$ cat src/rtl/if_stage_fetch.sv
// Instruction-fetch stage with IF/ID pipeline register: PC sequencing, branch
// redirect with wrong-path squash, freeze hold and memory-wait bubbles.
module if_stage_fetch #(
    parameter int unsigned       ADDR_W   = 32,
    parameter int unsigned       INST_W   = 32,
    parameter int unsigned       PC_STEP  = 4,
    parameter logic [ADDR_W-1:0] RESET_PC = '0
) (
    input  logic              clk,
    input  logic              rst,
    input  logic              freeze,
    input  logic              br_taken,
    input  logic [ADDR_W-1:0] br_addr,
    output logic              imem_req,
    output logic [ADDR_W-1:0] imem_addr,
    input  logic [INST_W-1:0] imem_rdata,
    input  logic              imem_ready,
    output logic [ADDR_W-1:0] if_id_pc,
    output logic [INST_W-1:0] if_id_inst,
    output logic              if_id_valid,
    output logic              fetch_stall
);

    typedef enum logic [0:0] {
        FETCH  = 1'b0,
        CANCEL = 1'b1
    } state_t;

    localparam logic [ADDR_W-1:0] STEP = ADDR_W'(PC_STEP);

    state_t            state_q;
    logic [ADDR_W-1:0] pc_q;
    logic [ADDR_W-1:0] pc_inc_d;
    logic [ADDR_W-1:0] if_id_pc_q;
    logic [INST_W-1:0] if_id_inst_q;
    logic              if_id_valid_q;

    assign pc_inc_d = pc_q + STEP;

    // CANCEL drops the request for one cycle so a memory still working on the
    // wrong-path address abandons it.
    assign imem_req    = (state_q == FETCH) && !rst;
    assign imem_addr   = pc_q;
    assign fetch_stall = imem_req && !imem_ready;

    assign if_id_pc    = if_id_pc_q;
    assign if_id_inst  = if_id_inst_q;
    assign if_id_valid = if_id_valid_q;

    always_ff @(posedge clk) begin
        if (rst) begin
            state_q       <= FETCH;
            pc_q          <= RESET_PC;
            if_id_pc_q    <= '0;
            if_id_inst_q  <= '0;
            if_id_valid_q <= 1'b0;
        end else if (freeze) begin
            state_q       <= state_q;
            pc_q          <= pc_q;
            if_id_pc_q    <= if_id_pc_q;
            if_id_inst_q  <= if_id_inst_q;
            if_id_valid_q <= if_id_valid_q;
        end else if (br_taken) begin
            pc_q          <= br_addr;
            if_id_pc_q    <= '0;
            if_id_inst_q  <= '0;
            if_id_valid_q <= 1'b0;
            if (state_q == FETCH && !imem_ready) begin
                state_q <= CANCEL;
            end else begin
                state_q <= FETCH;
            end
        end else if (state_q == CANCEL) begin
            state_q       <= FETCH;
            if_id_pc_q    <= '0;
            if_id_inst_q  <= '0;
            if_id_valid_q <= 1'b0;
        end else if (imem_ready) begin
            state_q       <= FETCH;
            pc_q          <= pc_inc_d;
            if_id_pc_q    <= pc_inc_d;
            if_id_inst_q  <= imem_rdata;
            if_id_valid_q <= 1'b1;
        end else begin
            state_q       <= FETCH;
            if_id_pc_q    <= '0;
            if_id_inst_q  <= '0;
            if_id_valid_q <= 1'b0;
        end
    end

endmodule

$ cat config.mk
export PLATFORM = asap7
export DESIGN_NAME = if_stage_fetch
export DESIGN_NICKNAME = d
export VERILOG_FILES = /design/src/rtl/if_stage_fetch.sv
export SDC_FILE = /design/constraint.sdc
export NUM_CORES = 1
export LEC_CHECK = 0
export BUFFER_PORTS_ARGS = -buffer_cell BUFx2_ASAP7_75t_R
export CAP_MARGIN = 15
export CELL_PAD_IN_SITES_DETAIL_PLACEMENT = 1
export CELL_PAD_IN_SITES_GLOBAL_PLACEMENT = 2
export CORE_ASPECT_RATIO = 1.2
export CORE_MARGIN = 1.5
export CORE_UTILIZATION = 35
export CORNER = TC
export CTS_CLUSTER_DIAMETER = 25
export DETAILED_ROUTE_END_ITERATION = 10
export PLACE_DENSITY_LB_ADDON = 0.1
export REMOVE_ABC_BUFFERS = 1
export SLEW_MARGIN = 20
export SYNTH_ARGS = -nofsm -noshare
export SYNTH_HDL_FRONTEND = slang
export SYNTH_SLANG_ARGS = --single-unit
export TNS_END_PERCENT = 50
$ cat constraint.sdc
# times in ps, capacitances in fF
create_clock -name clk -period 575 [get_ports clk]
set_clock_uncertainty 20 [all_clocks]
set_input_delay 28.75 -clock clk [delete_from_list [all_inputs] [get_ports clk]]
set_output_delay 28.75 -clock clk [all_outputs]
set_load 0.5 [all_outputs]
==> results of run 1 <==
-- worst max path at each step --
stage            startpoint           end  slack, ps  cells past startpoint
6_report       imem_addr[2]  if_id_pc[31]        153                      6
5_1_grt        imem_addr[2]  if_id_pc[31]        141                      6
4_1_cts        imem_addr[2]  if_id_pc[31]        154                      6
3_5_place_dp   imem_addr[2]  if_id_pc[31]        155                      6
3_3_place_gp   imem_addr[2]  if_id_pc[31]        160                      6
2_1_floorplan  imem_addr[2]  if_id_pc[31]        190                      6
-- metal layers --
| layer | vias up | wire length (um) | track usage, % |
|---|---|---|---|
| M1 | 2541 | - | - |
| M5 | 0 | 73 | 2.16 |
| M6 | 0 | 0 | 0 |
| M2 | 3480 | 929 | 20.3 |
| M7 | - | 0 | 0 |
| M4 | 82 | 192 | 2.96 |
| M3 | 366 | 999 | 17.1 |
-- through the flow --
stage | hold WS [ps] | utilization (%) | worst slack (ps)
floorplan | 3.46 | - | 190
global placement | 44.6 | 41.5 | 160
detailed placement | 45.0 | 41.5 | 155
CTS | 1.90 | 46.5 | 154
global route | 1.63 | 46.5 | 141
finish | 4.95 | 46.5 | 153
-- worst max-delay path, stage by stage, from the launching register on --
cell and delay (ps):
DFFHQNx1 78, OR4x1 78, OR3x2 70, OR3x1 60, OR2x2 37, OR4x1 42, NAND3x1 14
-- cells by family (layout without fill, tap and decap cells) --
family,after synthesis,after routing
flops,98,98
buf+inv,153,414
compound gates,158,158
xor+xnor,11,11
simple gates,174,174
-- area by class of cell --
type | count | area, um^2
inverter | 107 | 4.71
fill | 1469 | 110
clock inverter | 3 | 0.262
tap | 116 | 3.38
clock buffer | 12 | 1.40
timing repair buffer | 292 | 21.4
multi-input combinational | 343 | 35.9
sequential | 98 | 28.6
-- placed cells by master, fill, tap and decap left out, drive strengths merged --
master	Yosys	layout
OAI22	2	2
NOR3	2	2
AND3	7	7
NOR2	13	13
AND4	4	4
NAND2	30	30
AO21	30	30
AOI211	5	5
BUF	46	304
OR3	25	25
AOI21	14	14
AO33	4	4
XNOR2	10	10
DFFHQN	98	98
AND2	60	60
OA222	1	1
OR2	11	11
AO221	3	3
OR4	18	18
OA22	4	4
OA211	14	14
OAI21	13	13
OA21	12	12
OR5	2	2
AO32	52	52
INV	107	110
NAND3	2	2
AO22	3	3
XOR2	1	1
AOI22	1	1
-- repair_timing --
action                    CTS  global route
hold endpoints to repair   65             1
hold buffers              118             1
gates resized for setup     0             0
-- power groups by stage --
| stage | clock network [mW] | registers [mW] | logic (mW) |
|---|---|---|---|
| after floorplan | 0 | 0.225 | 0.0390 |
| after detailed placement | 0 | 0.226 | 0.0681 |
| after CTS | 0.120 | 0.217 | 0.0818 |
| final | 0.117 | 0.217 | 0.0816 |
| after global routing | 0.125 | 0.218 | 0.0864 |
| after global placement | 0 | 0.226 | 0.0677 |
-- state kept, by name (all words and copies together) (netlist names) --
register,cells
if_id_inst,32
if_id_pc,32
if_id_valid,1
imem_addr,32
state_q,1
==> metrics.csv, run 1 <==
stage;metric;value;unit
run_status;status;finished, final reports clean;
yosys;Syn Std Cell Area;72.8;um^2
clocking;CTS tree;built;
power_and_ir_drop;Reg power frac;52.3;%
detailed_routing;total iterations of the first detailed-routing run;4;
place;GP Congestion;0.531;
floorplan;standard-cell row count;58;
final_layout;Layout area overhead;31.4;%
power_and_ir_drop;net switching power figure;115;uW
yosys;FF+latch count, synth;98;
yosys;Compound-Gate Fraction of Synth Area;25.0;%
power_and_ir_drop;Sw Ratio;27.7;%
clocking;Reg clk slew, reported paths;29;ps
floorplan;die area;304;um^2
final_layout;diode count;0;
floorplan;Die Y;18.8;um
yosys;Syn Area/Cell;0.123;um^2
yosys;Syn Inst Count;594;
yosys;Main synth FF type;DFFHQNx1;
hold_path;hold endpoint;state_q;
grt;vias in the first global route;6370;
clocking;Max Root-Sink Buffers;2;
sta;# setup viols final;0;
worst_setup_path;arrival time at the worst endpoint;456;ps
grt;first-pass GRT wire length;3410;um
sta;Max Slew Vio Count;0;
worst_setup_path;R2R Setup Slk;153;ps
power_and_ir_drop;P per Cell Area;4350;nW/um^2
sta;Fmax;2.37;GHz
worst_setup_path;FF-to-FF End;if_id_pc[31];
clocking;Root Driver;BUFx4;
power_and_ir_drop;peak supply drop;1.30;mV
power_and_ir_drop;Leak;86.7;nW
worst_setup_path;critical path peak fanout;14;
worst_setup_path;Startpoint Class;flop;
yosys;Cell variety after synth;37;
place;Cells after DPL;837;
power_and_ir_drop;post-layout power;416;uW
yosys;XOR/XNOR Fraction of Synth Area;2.44;%
yosys;count leader, synth;INVx1;
hold_path;worst hold stages;5;
yosys;register area share after synthesis;39.3;%
detailed_routing;Residual DRC;0;
worst_setup_path;R2R depth;6;
power_and_ir_drop;Internal;301;uW
clocking;TritonCTS Buffers;9;
place;Area after DPL;85.3;um^2
power_and_ir_drop;clock group share of total power;28.1;%
power_and_ir_drop;combinational power share;19.6;%
sta;setup TNS;0;ps
yosys;fraction of registers with async set/reset;0;%
floorplan;Core Area;205;um^2
sta;post-route clock period utilization;73.3;%
yosys;cell taking the most area after synthesis;DFFHQNx1;
worst_setup_path;reg-to-reg startpoint;imem_addr[2];
yosys;post-synthesis adder-cell area fraction;0;%
worst_setup_path;WS Path Type;flop to flop;
detailed_routing;Avg Vias per Cell;6.66;
yosys;Commonest cells post-synth;INVx1 (107), DFFHQNx1 (98), AND2x2 (60);
place;IO buf count;167;
yosys;largest cells by area after synthesis;DFFHQNx1 (39%), AO32x1 (8.3%), AND2x2 (7.2%);
floorplan;die width;16.2;um
worst_setup_path;crit end category;flop;
hold_path;Hold Crit Class;primary input to flop;
grt;global route overflow;0;
sta;relative slew slack;41.2;%
detailed_routing;total length of routed wires;2190;um
grt;gr usage total;8.72;%
floorplan;io pins;168;
sta;Worst-Margin Slew;188;ps
yosys;post-synthesis simple-gate area fraction;21.9;%
detailed_routing;Routed WL per cell;2.26;um
detailed_routing;post-route antenna net violation count;0;
final_layout;final instance area;95.6;um^2
sta;min cycle time layout;422;ps
worst_setup_path;Worst EP required;609;ps
clocking;Clock Latency Late Sink;67;ps
hold_path;Hold Startpoint;imem_ready;
clocking;# Post-CTS Setup Buffers;0;
clocking;clock sink count;98;
clocking;H-tree depth;3;
run;maxcap violations;0;
detailed_routing;Vias;6469;
yosys;Synth top area share;39.3;%
grt;largest net degree at the start of global routing;58;
detailed_routing;drt first-iter violations;72;
sta;Final Hold Fails;0;
place;HPWL after DPL;1470;um
final_layout;share of cells above drive strength 1;50.1;%
floorplan;Initial Util;35.4;%
sta;RSZ-0062 raised after global routing;false;
yosys;main combinational cell family by area after synthesis;compound AO/OA/AOI/OAI gates;
final_layout;Post-Layout Cell Count;971;
yosys;Synth warnings;1;
final_layout;Nets;920;
Power figures use the tool's default switching activity.
==> run 2: changes to the inputs <==
Settings changed: CORE_UTILIZATION 35 to 32.
Clock period 575 ps to 430 ps, I/O delays scaled along.
==> run 2 against run 1 <==
Against the previous run: sequential share of layout area decreased by 1.5 points; cell count up 5.3%; non-clock buffer count increased by 46; die area grew 7.7%; register-to-register slack worse by 130 ps; critical path depth is 1 higher; sequential cell count unchanged; worst setup slack worse by 130 ps; total power is 46% higher; hold slack lost 2.9 ps; critical path type unchanged.
==> metrics.csv, run 2 (synthesized netlist as in run 1, its figures left out) <==
stage;metric;value;unit;change
sta;# setup viols final;0;;unchanged
detailed_routing;DRT M2 WL;931;um;+0.22%
final_layout;most frequent cells in the layout;BUFx2 (326), INVx1 (105), DFFHQNx1 (98);;
sta;Final Hold Fails;0;;unchanged
clocking;# Post-CTS Setup Buffers;0;;unchanged
run_status;status;finished, final reports clean;;
power_and_ir_drop;peak supply drop;1.96;mV;+51%
worst_setup_path;crit end category;flop;;
detailed_routing;total iterations of the first detailed-routing run;4;;unchanged
sta;post-route clock period utilization;94.4;%;+21 points
floorplan;die area;327;um^2;+7.7%
run;maxcap violations;0;;unchanged
place;HPWL after DPL;1540;um;+4.6%
power_and_ir_drop;Leak;92.4;nW;+6.6%
clocking;clock sink count;98;;unchanged
detailed_routing;post-route antenna net violation count;0;;unchanged
final_layout;number of fill cells;1605;;+9.3%
sta;final worst-path setup slack;24.1;ps;-129 ps
power_and_ir_drop;P per Cell Area;6020;nW/um^2;+38%
floorplan;io pins;168;;unchanged
detailed_routing;Vias;6710;;+3.7%
detailed_routing;Routed WL per cell;2.22;um;-2.0%
clocking;Max Root-Sink Buffers;2;;unchanged
grt;vias in the first global route;6608;;+3.7%
sta;RSZ-0062 raised after global routing;false;;
clocking;TritonCTS Buffers;9;;unchanged
final_layout;final core occ;45.3;%;-1.2 points
detailed_routing;Avg Vias per Cell;6.57;;-1.5%
place;GP Congestion;0.519;;-2.3%
worst_setup_path;arrival time at the worst endpoint;444;ps;-12 ps
final_layout;Nets;966;;+5.0%
floorplan;die width;16.8;um;+3.7%
grt;global route overflow;0;;unchanged
detailed_routing;Residual DRC;0;;unchanged
sta;Fmax;2.46;GHz;+3.9%
final_layout;commonest non-fill, non-tap cell in the layout;BUFx2;;
place;IO buf count;167;;unchanged
floorplan;Die Y;19.5;um;+3.8%
final_layout;Layout area overhead;38.3;%;
worst_setup_path;WS Path Type;flop to flop;;
sta;min cycle time layout;406;ps;-15.8 ps
detailed_routing;M3 Wirelength;1090;um;+9.4%
floorplan;Initial Util;32.8;%;-2.7 points
sta;Max Slew Vio Count;0;;unchanged
clocking;Root Driver;BUFx4;;
clocking;CTS tree;built;;
clocking;H-tree depth;3;;unchanged
sta;setup TNS;0;ps;unchanged
sta;Worst-Margin Slew;166;ps;-21.9 ps
worst_setup_path;Startpoint Class;flop;;
worst_setup_path;critical path peak fanout;14;;unchanged
clocking;Reg clk slew, reported paths;33;ps;+5 ps
grt;gr usage total;8.23;%;-0.48 points
floorplan;Core Area;222;um^2;+8.1%
floorplan;standard-cell row count;60;;+3.4%
detailed_routing;total length of routed wires;2260;um;+3.2%
grt;largest net degree at the start of global routing;58;;unchanged
clocking;Clock Latency Late Sink;69;ps;about the same
grt;first-pass GRT wire length;3520;um;+3.1%
final_layout;share of cells above drive strength 1;52.8;%;+2.7 points
hold_path;Hold Crit Class;primary input to flop;;
final_layout;diode count;0;;unchanged
worst_setup_path;Worst EP required;468;ps;-141 ps
sta;relative slew slack;48.1;%;+6.8 points
detailed_routing;drt first-iter violations;118;;+64%
detailed_routing;M4 WL post-DR;171;um;-11%
place;Place WS;20.1;ps;-135 ps
[run 2: cell type report]
type	count	area, um^2	area share (%)
inverter	107	4.71	4.68
clock buffer	11	1.79	1.78
sequential	98	28.6	28.4
clock inverter	5	1.18	1.17
multi-input combinational	343	35.9	35.7
timing repair buffer	338	24.9	24.8
tap	120	3.50	3.48
[run 2: critical path: stages, from the launching register on]
cell	delay [ps]
DFFHQNx1	70
OR4x2	71
OR3x2	64
OR3x1	62
OR4x1	45
AO21x1	23
AOI21x1	12
BUFx2	23
[run 2: report_power, final]
group | internal, mW | switching, mW | total [mW]
clock | 0.0925 | 0.106 | 0.199
combinational | 0.0637 | 0.0536 | 0.117
sequential | 0.281 | 0.00888 | 0.290
[run 2: timing repair]
item | 4_1_cts | 5_1_grt
endpoints found under the setup margin | 0 | 1
hold buffers | 153 | 6
resized for setup | 0 | 1
hold endpoints to repair | 68 | 6
[run 2: final timing paths]
path / from / end / slack [ps] / cells after the start
min reg2reg: if_id_pc[25] / if_id_pc[25] / 45 / 3
min: imem_rdata[2] / if_id_inst[2] / 2 / 5
max reg2reg: imem_addr[4] / imem_addr[31] / 24 / 7
max: imem_addr[4] / imem_addr[31] / 24 / 7
[run 2: layer usage]
metal	part of all wire [%]	global-route usage, %	vias up
M7	0	0	-
M6	0	0	0
M5	3.0	1.98	0
M4	7.6	2.52	82
M3	48	16.8	334
M2	41	18.6	3659
M1	-	-	2635
[run 2: metrics by stage]
| stage | cell area [um^2] | hold WS [ps] | cells | total power [mW] |
|---|---|---|---|---|
| after floorplan | 69.2 | -3.79 | 548 | 0.353 |
| after global placement | 86.1 | 37.5 | 847 | 0.395 |
| after detailed placement | 86.1 | 38.1 | 847 | 0.396 |
| after CTS | 100 | 0.113 | 1016 | 0.610 |
| after global routing | 101 | 0.311 | 1022 | 0.624 |
| final | 101 | 2.05 | 1022 | 0.606 |
==> run 3: changes to the inputs <==
Settings changed: PLACE_DENSITY from default to 0.87, PLACE_DENSITY_LB_ADDON 0.1 to default.
==> run 3 against run 2 <==
Against the previous run: global-route usage is 0.18 points higher; die area unchanged; first-iteration DRC count rose by 25%.
==> metrics.csv, run 3 (synthesized netlist as in run 1, its figures left out) <==
stage;metric;value;unit;change
run_status;status;finished, final reports clean;;
final_layout;Nets;933;;-3.4%
detailed_routing;Vias;6673;;-0.55%
worst_setup_path;Startpoint Class;flop;;
clocking;Reg clk slew, reported paths;30;ps;-3 ps
final_layout;register area;28.6;um^2;unchanged
final_layout;most frequent cells in the layout;BUFx2 (298), INVx1 (105), DFFHQNx1 (98);;
sta;Final Hold Fails;0;;unchanged
final_layout;number of fill cells;1526;;-4.9%
final_layout;commonest non-fill, non-tap cell in the layout;BUFx2;;
detailed_routing;Avg Vias per Cell;6.75;;+2.8%
floorplan;die width;16.8;um;unchanged
clocking;Clock Latency Late Sink;67;ps;-2 ps
sta;Fmax;2.61;GHz;+6.0%
place;Place WS;54.6;ps;+34.5 ps
worst_setup_path;arrival time at the worst endpoint;420;ps;-24 ps
floorplan;die area;327;um^2;unchanged
final_layout;share of cells above drive strength 1;50.9;%;-1.9 points
clocking;# Post-CTS Setup Buffers;0;;unchanged
hold_path;Hold Startpoint;br_addr[24];;
clocking;CTS tree;built;;
place;HPWL after DPL;1580;um;+2.8%
final_layout;final core occ;43.7;%;-1.6 points
sta;Max Slew Vio Count;0;;unchanged
floorplan;Core Area;222;um^2;unchanged
power_and_ir_drop;Sw Ratio;26.1;%;-1.7 points
final_layout;Layout area overhead;33.4;%;
floorplan;standard-cell row count;60;;unchanged
clocking;# resized after CTS;0;;unchanged
worst_setup_path;R2R depth;7;;unchanged
grt;first-pass GRT wire length;3580;um;+1.8%
sta;relative slew slack;41.1;%;-7.0 points
worst_setup_path;R2R Setup Slk;47;ps;+23 ps
power_and_ir_drop;P per Cell Area;5920;nW/um^2;-1.7%
hold_path;hold endpoint;imem_addr[24];;
grt;vias in the first global route;6546;;-0.94%
grt;global route overflow;0;;unchanged
hold_path;Hold Crit Class;primary input to flop;;
final_layout;diode count;0;;unchanged
sta;post-route clock period utilization;89.0;%;-5.4 points
worst_setup_path;reg-to-reg startpoint;imem_addr[2];;
power_and_ir_drop;Leak;88.5;nW;-4.2%
power_and_ir_drop;Reg power frac;50.6;%;+2.8 points
worst_setup_path;WS Path Type;flop to flop;;
worst_setup_path;crit end category;flop;;
clocking;clock sink count;98;;unchanged
floorplan;io pins;168;;unchanged
detailed_routing;post-route antenna net violation count;0;;unchanged
clocking;Root Driver;BUFx4;;
grt;gr usage total;8.41;%;+0.18 points
hold_path;worst hold stages;5;;unchanged
grt;largest net degree at the start of global routing;51;;-12%
worst_setup_path;Worst EP required;467;ps;about the same
detailed_routing;drt first-iter violations;148;;+25%
clocking;H-tree depth;3;;unchanged
floorplan;Die Y;19.5;um;unchanged
sta;RSZ-0062 raised after global routing;false;;
sta;setup TNS;0;ps;unchanged
place;GP Congestion;0.531;;+2.5%
final_layout;area of the multi-input gates;35.9;um^2;about the same
clocking;Hold-fix buffers, CTS;125;;-18%
place;IO buf count;167;;unchanged
power_and_ir_drop;clock group share of total power;29.9;%;-2.9 points
floorplan;Initial Util;32.8;%;unchanged
detailed_routing;total length of routed wires;2310;um;+2.1%
sta;# setup viols final;0;;unchanged
power_and_ir_drop;peak supply drop;1.61;mV;-18%
power_and_ir_drop;combinational power share;19.5;%;about the same
run;maxcap violations;0;;unchanged
worst_setup_path;FF-to-FF End;imem_addr[31];;
power_and_ir_drop;Internal;424;uW;-2.9%
detailed_routing;Routed WL per cell;2.34;um;+5.5%
detailed_routing;Residual DRC;0;;unchanged
power_and_ir_drop;net switching power figure;150;uW;-11%
sta;final worst-path setup slack;47.2;ps;+23.1 ps
sta;min cycle time layout;383;ps;-23.1 ps
clocking;TritonCTS Buffers;9;;unchanged
clocking;Max Root-Sink Buffers;2;;unchanged
detailed_routing;total iterations of the first detailed-routing run;4;;unchanged
sta;Worst-Margin Slew;189;ps;+22.4 ps
worst_setup_path;critical path peak fanout;14;;unchanged
[run 3: per-stage QoR]
stage | power, mW | cells | cell area, um^2 | hold slack, ps
floorplan | 0.353 | 548 | 69.2 | -3.79
global placement | 0.393 | 846 | 85.8 | 37.5
detailed placement | 0.394 | 846 | 85.8 | 37.9
CTS | 0.577 | 987 | 96.9 | 0.718
global route | 0.591 | 989 | 97.1 | 0.237
finish | 0.575 | 989 | 97.1 | 2.33
[run 3: how the worst max path moves through the flow]
stage / from / end / cells after the start
after floorplan: imem_addr[2] / if_id_pc[31] / 6
final: imem_addr[2] / imem_addr[31] / 7
after CTS: imem_addr[2] / imem_addr[31] / 7
after global routing: imem_addr[2] / imem_addr[31] / 7
after detailed placement: imem_addr[2] / if_id_pc[31] / 6
after global placement: imem_addr[2] / if_id_pc[31] / 6
[run 3: layout make-up]
cell class,count,area share (%)
Multi-Input combinational cell,343,37.0
Sequential cell,98,29.4
Timing Repair Buffer,305,23.1
Inverter,107,4.85
Tap cell,120,3.60
Clock buffer,16,2.03
[run 3: power by group through the flow]
| stage | sequential [mW] | combinational [mW] | clock, mW |
|---|---|---|---|
| after floorplan | 0.301 | 0.0521 | 0 |
| final | 0.291 | 0.112 | 0.172 |
| after CTS | 0.291 | 0.111 | 0.175 |
| after global routing | 0.292 | 0.118 | 0.182 |
| after detailed placement | 0.302 | 0.0919 | 0 |
| after global placement | 0.302 | 0.0908 | 0 |
[run 3: metal layers]
layer	vias to the layer above	wire length [um]	track usage, %
M3	420	1130	17.7
M5	0	82	2.34
M2	3605	903	18.3
M1	2568	-	-
M7	-	0	0
M6	0	0	0
M4	80	192	2.43
[run 3: critical path, stage by stage (launching register included)]
cell,delay (ps)
DFFHQNx1,79
OR4x1,49
OR3x2,57
OR3x1,60
OR4x1,45
AO21x1,23
AOI21x1,12
BUFx2,23
